**src/rtl/baseball_play_fsm_if.sv**
```systemverilog
// baseball_play_fsm_if: play-event handshake between the decoder (master) and the game-state engine (slave).
interface baseball_play_fsm_if;
    logic       play_valid;
    logic [2:0] play_code;
    logic       play_ready;
    logic       play_err;
    modport master (output play_valid, play_code, input play_ready, play_err);
    modport slave (input play_valid, play_code, output play_ready, play_err);
endinterface

```
**src/rtl/baseball_play_fsm.sv**
```systemverilog
// baseball_play_fsm: game-state engine tracking runners, outs, batting team and inning from play events.
// Define BASEBALL_WALK_EN to build code 5 as a walk; otherwise code 5 is reported as illegal.
module baseball_play_fsm #(
    parameter int unsigned INNINGS = 9
) (
    input  logic                      clk,
    input  logic                      reset_n,
    baseball_play_fsm_if.slave        play,
    output logic                      team_o,
    output logic [2:0]                base_o,
    output logic [3:0]                add_to_score_o,
    output logic [1:0]                outs_o,
    output logic [3:0]                inning_o,
    output logic                      game_over_o
);
    typedef enum logic [1:0] {IDLE, HOLD, DONE} state_e;
    localparam logic [3:0] LAST_INNING = 4'(INNINGS);

    state_e     state_q, state_d;
    logic       team_q, team_d;
    logic [2:0] base_q, base_d;
    logic [3:0] score_q, score_d;
    logic [1:0] outs_q, outs_d;
    logic [3:0] inning_q, inning_d;
    logic       err_q, err_d;
    logic       end_q, end_d;
    logic [3:0] mask;
    logic [2:0] runs;

    always_ff @(posedge clk or negedge reset_n) begin
        if (!reset_n) begin
            state_q  <= IDLE;
            team_q   <= 1'b0;
            base_q   <= 3'b000;
            score_q  <= 4'b0000;
            outs_q   <= 2'd0;
            inning_q <= 4'd1;
            err_q    <= 1'b0;
            end_q    <= 1'b0;
        end else begin
            state_q  <= state_d;
            team_q   <= team_d;
            base_q   <= base_d;
            score_q  <= score_d;
            outs_q   <= outs_d;
            inning_q <= inning_d;
            err_q    <= err_d;
            end_q    <= end_d;
        end
    end

    // Runs on a hit are the occupied slots of {batter,1st,2nd,3rd} pushed past home.
    always_comb begin
        mask     = (4'b0001 << play.play_code) - 4'b0001;
        runs     = 3'($countones({1'b1, base_q} & mask));
        state_d  = state_q;
        team_d   = team_q;
        base_d   = base_q;
        score_d  = 4'b0000;
        outs_d   = outs_q;
        inning_d = inning_q;
        err_d    = 1'b0;
        end_d    = end_q;
        case (state_q)
            IDLE: if (play.play_valid) begin
                state_d = HOLD;
                case (play.play_code)
                    3'd0: begin
                        if (outs_q != 2'd2) outs_d = outs_q + 2'd1;
                        else begin
                            outs_d = 2'd0;
                            base_d = 3'b000;
                            if (!team_q) team_d = 1'b1;
                            else if (inning_q == LAST_INNING) end_d = 1'b1;
                            else begin
                                team_d   = 1'b0;
                                inning_d = inning_q + 4'd1;
                            end
                        end
                    end
                    3'd1, 3'd2, 3'd3, 3'd4: begin
                        base_d  = 3'({1'b1, base_q} >> play.play_code);
                        score_d = 4'((5'b00001 << runs) >> 1);
                    end
`ifdef BASEBALL_WALK_EN
                    3'd5: begin
                        base_d  = {1'b1, base_q[2] | base_q[1], base_q[0] | (base_q[2] & base_q[1])};
                        score_d = {3'b000, &base_q};
                    end
`endif
                    default: err_d = 1'b1;
                endcase
            end
            HOLD: state_d = end_q ? DONE : IDLE;
            default: state_d = DONE;
        endcase
    end

    assign play.play_ready = (state_q == IDLE);
    assign play.play_err   = err_q;
    assign game_over_o     = (state_q == DONE);
    assign team_o          = team_q;
    assign base_o          = base_q;
    assign add_to_score_o  = score_q;
    assign outs_o          = outs_q;
    assign inning_o        = inning_q;
endmodule

```
**src/flat_wrapper.sv**
```systemverilog
// flat-port wrapper written by rule: the top's interface ports become plain ports
module baseball_play_fsm_flat 
#(
    parameter int unsigned INNINGS = 9
)
  (clk, reset_n, team_o, base_o, add_to_score_o, outs_o, inning_o, game_over_o, play_play_valid, play_play_code, play_play_ready, play_play_err);
  baseball_play_fsm_if play_i ();
  input  logic clk;
  input  logic reset_n;
  output logic team_o;
  output logic [2:0] base_o;
  output logic [3:0] add_to_score_o;
  output logic [1:0] outs_o;
  output logic [3:0] inning_o;
  output logic game_over_o;
  input wire logic [$bits(play_i.play_valid)-1:0] play_play_valid;
  input wire logic [$bits(play_i.play_code)-1:0] play_play_code;
  output wire logic [$bits(play_i.play_ready)-1:0] play_play_ready;
  output wire logic [$bits(play_i.play_err)-1:0] play_play_err;
  assign play_i.play_valid = play_play_valid;
  assign play_i.play_code = play_play_code;
  assign play_play_ready = play_i.play_ready;
  assign play_play_err = play_i.play_err;
  baseball_play_fsm #(.INNINGS(INNINGS)) u_core (.clk(clk), .reset_n(reset_n), .play(play_i), .team_o(team_o), .base_o(base_o), .add_to_score_o(add_to_score_o), .outs_o(outs_o), .inning_o(inning_o), .game_over_o(game_over_o));
endmodule
```
**config.mk**
```make
export PLATFORM = asap7
export DESIGN_NAME = baseball_play_fsm_flat
export DESIGN_NICKNAME = d
export VERILOG_FILES = /design/src/rtl/baseball_play_fsm_if.sv /design/src/rtl/baseball_play_fsm.sv /design/src/flat_wrapper.sv
export SDC_FILE = /design/constraint.sdc
export NUM_CORES = 1
export LEC_CHECK = 0
export BUFFER_PORTS_ARGS = -buffer_cell BUFx2_ASAP7_75t_R
export CORE_ASPECT_RATIO = 1.1
export CORE_MARGIN = 1
export CORE_UTILIZATION = 35
export CORNER = BC
export CTS_CLUSTER_DIAMETER = 15
export DETAILED_ROUTE_END_ITERATION = 6
export HOLD_SLACK_MARGIN = 6.0
export PLACE_DENSITY = 0.67
export SYNTH_ARGS = -nofsm -noshare
export SYNTH_HDL_FRONTEND = slang
export SYNTH_SLANG_ARGS = --single-unit
```
**constraint.sdc**
```tcl
# times in ps, capacitances in fF
create_clock -name clk -period 270 [get_ports clk]
set_clock_uncertainty 10 [all_clocks]
set_input_delay 27 -clock clk [delete_from_list [all_inputs] [get_ports clk]]
set_output_delay 27 -clock clk [all_outputs]
set_load 1 [all_outputs]
```
==> impl_metrics.py <==
metrics = {
    "status": {
        "status": "finished clean",
    },
    "drt": {
        "wl_um": 276,
        "vias_per_cell": 5.202,
        "ant_nets": 0,
        "drt_iter0_markers": 11,
        "first_pass_iters": 3,
        "routedWlPerCell_um": 1.327,
        "num_vias": 1082,
        "route.detailed.drc": 0,
    },
    "floorplan": {
        "ioPinCount": 23,
        "start_util_pct": 36.68,
        "core.rowCount": 25,
        "die_area_sq_um": 75.95,
        "die_width_um": 8.401,
        "core_sq_um": 43.01,
        "die_h_um": 9.041,
    },
    "timing": {
        "slew_viol_final": 0,
        "setup_viol": 0,
        "max_slew_margin_pct": 80.82,
        "rsz0062_at_grt": "no",
        "tightest_slew_ps": 61.37,
        "fin_setup_tns_ps": 0,
        "min_period_ps": 196.8,
        "fmax_mhz": 5082,
        "hold_viol": 0,
        "period_share_pct": 72.88,
    },
    "synth": {
        "syn_avg_cell_area_sq_um": 0.1360,
        "netlist.area_leader.share_pct": 43.25,
        "synth_cells": 116,
        "synth_cell_types": 26,
        "syn_area_sq_um": 15.78,
        "yosys_warnings": 1,
        "ys_seq_area_share_pct": 43.25,
        "ys_ff_latch": 18,
        "synthTopCellsByArea": "DFFASRHQNx1 43%, INVx1 5.8%, XNOR2x2 5.1%",
        "synth_area_leader_cell": "DFFASRHQNx1",
    },
    "critical_path": {
        "r2r_cells": 5,
        "path_max_fanout": 5,
        "worstSetupEndpointType": "flop",
        "startpoint_type": "flop",
        "critPathRequiredTime_ps": 282,
        "worstSetupPathType": "flop to flop",
        "crit_arrival_ps": 209,
    },
    "cts": {
        "cts_tree": "built",
        "htreeDepth": 1,
        "clk_latency_ps": 33,
        "cts-root-buf": "BUFx2",
        "clk_path_buf_depth": 2,
        "clock_sinks": 18,
        "cts_made_buffers": 3,
        "cts-resized-gates": 0,
        "cts_setup_buffers": 0,
        "cts.hold.buffers_added": 6,
        "path_clk_slew_ps": 23,
    },
    "flow_run": {
        "drv_cap": 0,
    },
    "global_route": {
        "grt_pass1_wl_um": 449,
        "grt_pass1_vias": 1055,
        "grt_max_degree": 18,
        "overflow": 0,
        "grt.total_usage_pct": 4.674,
    },
    "min_path": {
        "hold_path_depth": 3,
        "min_path_type": "input pin to flop",
    },
    "finish": {
        "drive_gt1_share_pct": 34.18,
        "layout.nets": 165,
        "final_cells": 208,
        "n_antenna_cell": 0,
        "synthToLayoutAreaGrowth_pct": 25.41,
    },
    "power": {
        "powerDensity_nw_per_um2": 19960,
        "ir_drop_v": 0.002969,
        "leakage_nw": 9.294,
    },
    "place": {
        "place.gp.congestion": 0.4857,
        "port_buffers": 22,
        "dp_hpwl_um": 225.1,
        "place_inst": 198,
    },
}
## critical path: stages, from the launching register on
cell and delay (ps):
DFFASRHQNx1 53, AND3x1 29, AND4x2 32, AND4x1 27
AND2x2 18, XNOR2x1 15
## worst paths after layout
kind	start	to	slack, ps
max in group asynchronous	reset_n	u_core.base_o[0]	203
hold reg to reg	u_core.end_q	u_core.state_q[1]	29
hold / removal	play_play_valid	u_core.state_q[0]	9
min in group asynchronous	reset_n	u_core.inning_o[0]	17
setup reg to reg	u_core.state_q[1]	u_core.inning_o[3]	73
setup / recovery	u_core.state_q[1]	u_core.inning_o[3]	73
## layout by cell type, fill, tap and decap left out
master	count
BUFx2	31
INVx1	21
DFFASRHQNx1	18
TIEHIx1	18
AND3x1	7
AND2x2	6
AO21x1	6
OR3x1	6
OA21x2	6
OAI21x1	6
XNOR2x2	5
NOR2x1	4
AND4x1	4
OR2x2	3
AOI21x1	3
NAND2x1	2
OR4x1	2
AOI211x1	2
AND5x1	2
OA211x2	1
NOR3x1	1
AND4x2	1
XNOR2x1	1
NAND3x1	1
BUFx8	1
## sequential cells by signal, indices dropped and copies added, names as in the netlist
signal	flops
u_core.base_o	3
u_core.inning_o	4
u_core.outs_o	2
u_core.team_o	1
u_core.play.play_err	1
u_core.add_to_score_o	4
u_core.end_q	1
u_core.state_q	2
## cells by family (layout without fill, tap and decap cells)
group,after synthesis,in the layout,synth area share (%)
AOI/OAI and AO/OA,24,24,16.82
xor gates and xnor gates,6,6,6.192
buffers and inverters,28,53,9.797
DFF,18,18,43.25
other,1,18,0.2773
and+or+nand+nor,39,39,23.66
## synth_stat cells, drive strengths merged
cell type / number
TIEHI: 1
AND2: 6
AO21: 6
AND3: 7
NOR2: 4
XNOR2: 6
AND4: 5
OR3: 6
NAND2: 2
DFFASRHQN: 18
AND5: 2
AOI211: 2
OAI21: 6
OA211: 1
OR2: 3
NAND3: 1
OR4: 2
INV: 21
OA21: 6
AOI21: 3
NOR3: 1
BUF: 7
## report_power, final
group	total, mW	switching [mW]	internal [mW]
Sequential	0.157	0.0363	0.121
Clock	0.0629	0.0312	0.0317
Combinational	0.175	0.0828	0.0921
## per-stage QoR
| step | cell area, sq um | setup WS [ps] | total power, mW | util [%] | hold WS [ps] |
|---|---|---|---|---|---|
| 4_1_cts | 19.79 | 73.44 | 0.3964 | 46.00 | 8.264 |
| 2_1_floorplan | 16.52 | 74.03 | 0.2948 | - | -8.792 |
| 6_report | 19.79 | 73.23 | 0.3949 | 46.00 | 8.622 |
| 3_3_place_gp | 18.95 | 78.18 | 0.3299 | 44.07 | 24.76 |
| 3_5_place_dp | 18.95 | 75.22 | 0.3333 | 44.07 | 25.01 |
| 5_1_grt | 19.79 | 67.63 | 0.4088 | 46.00 | 7.560 |
## layer usage
metal | global-route usage [%] | wire length (um) | vias to the layer above
M7 | 0 | 0 | -
M6 | 0 | 0 | 0
M5 | 1.464 | 11 | 0
M4 | 1.685 | 27 | 14
M3 | 10.26 | 144 | 64
M2 | 9.211 | 93 | 560
M1 | - | - | 444
## area by class of cell
class	count	area (sq um)
clock buffers	4	0.3937
fillers	225	23.23
inverters	21	0.9185
multi-input cells	69	7.363
flip-flops and latches	18	6.823
well taps	50	1.458
tie cells	18	0.7873
repair buffers	28	2.041
Power figures use the tool's default switching activity.
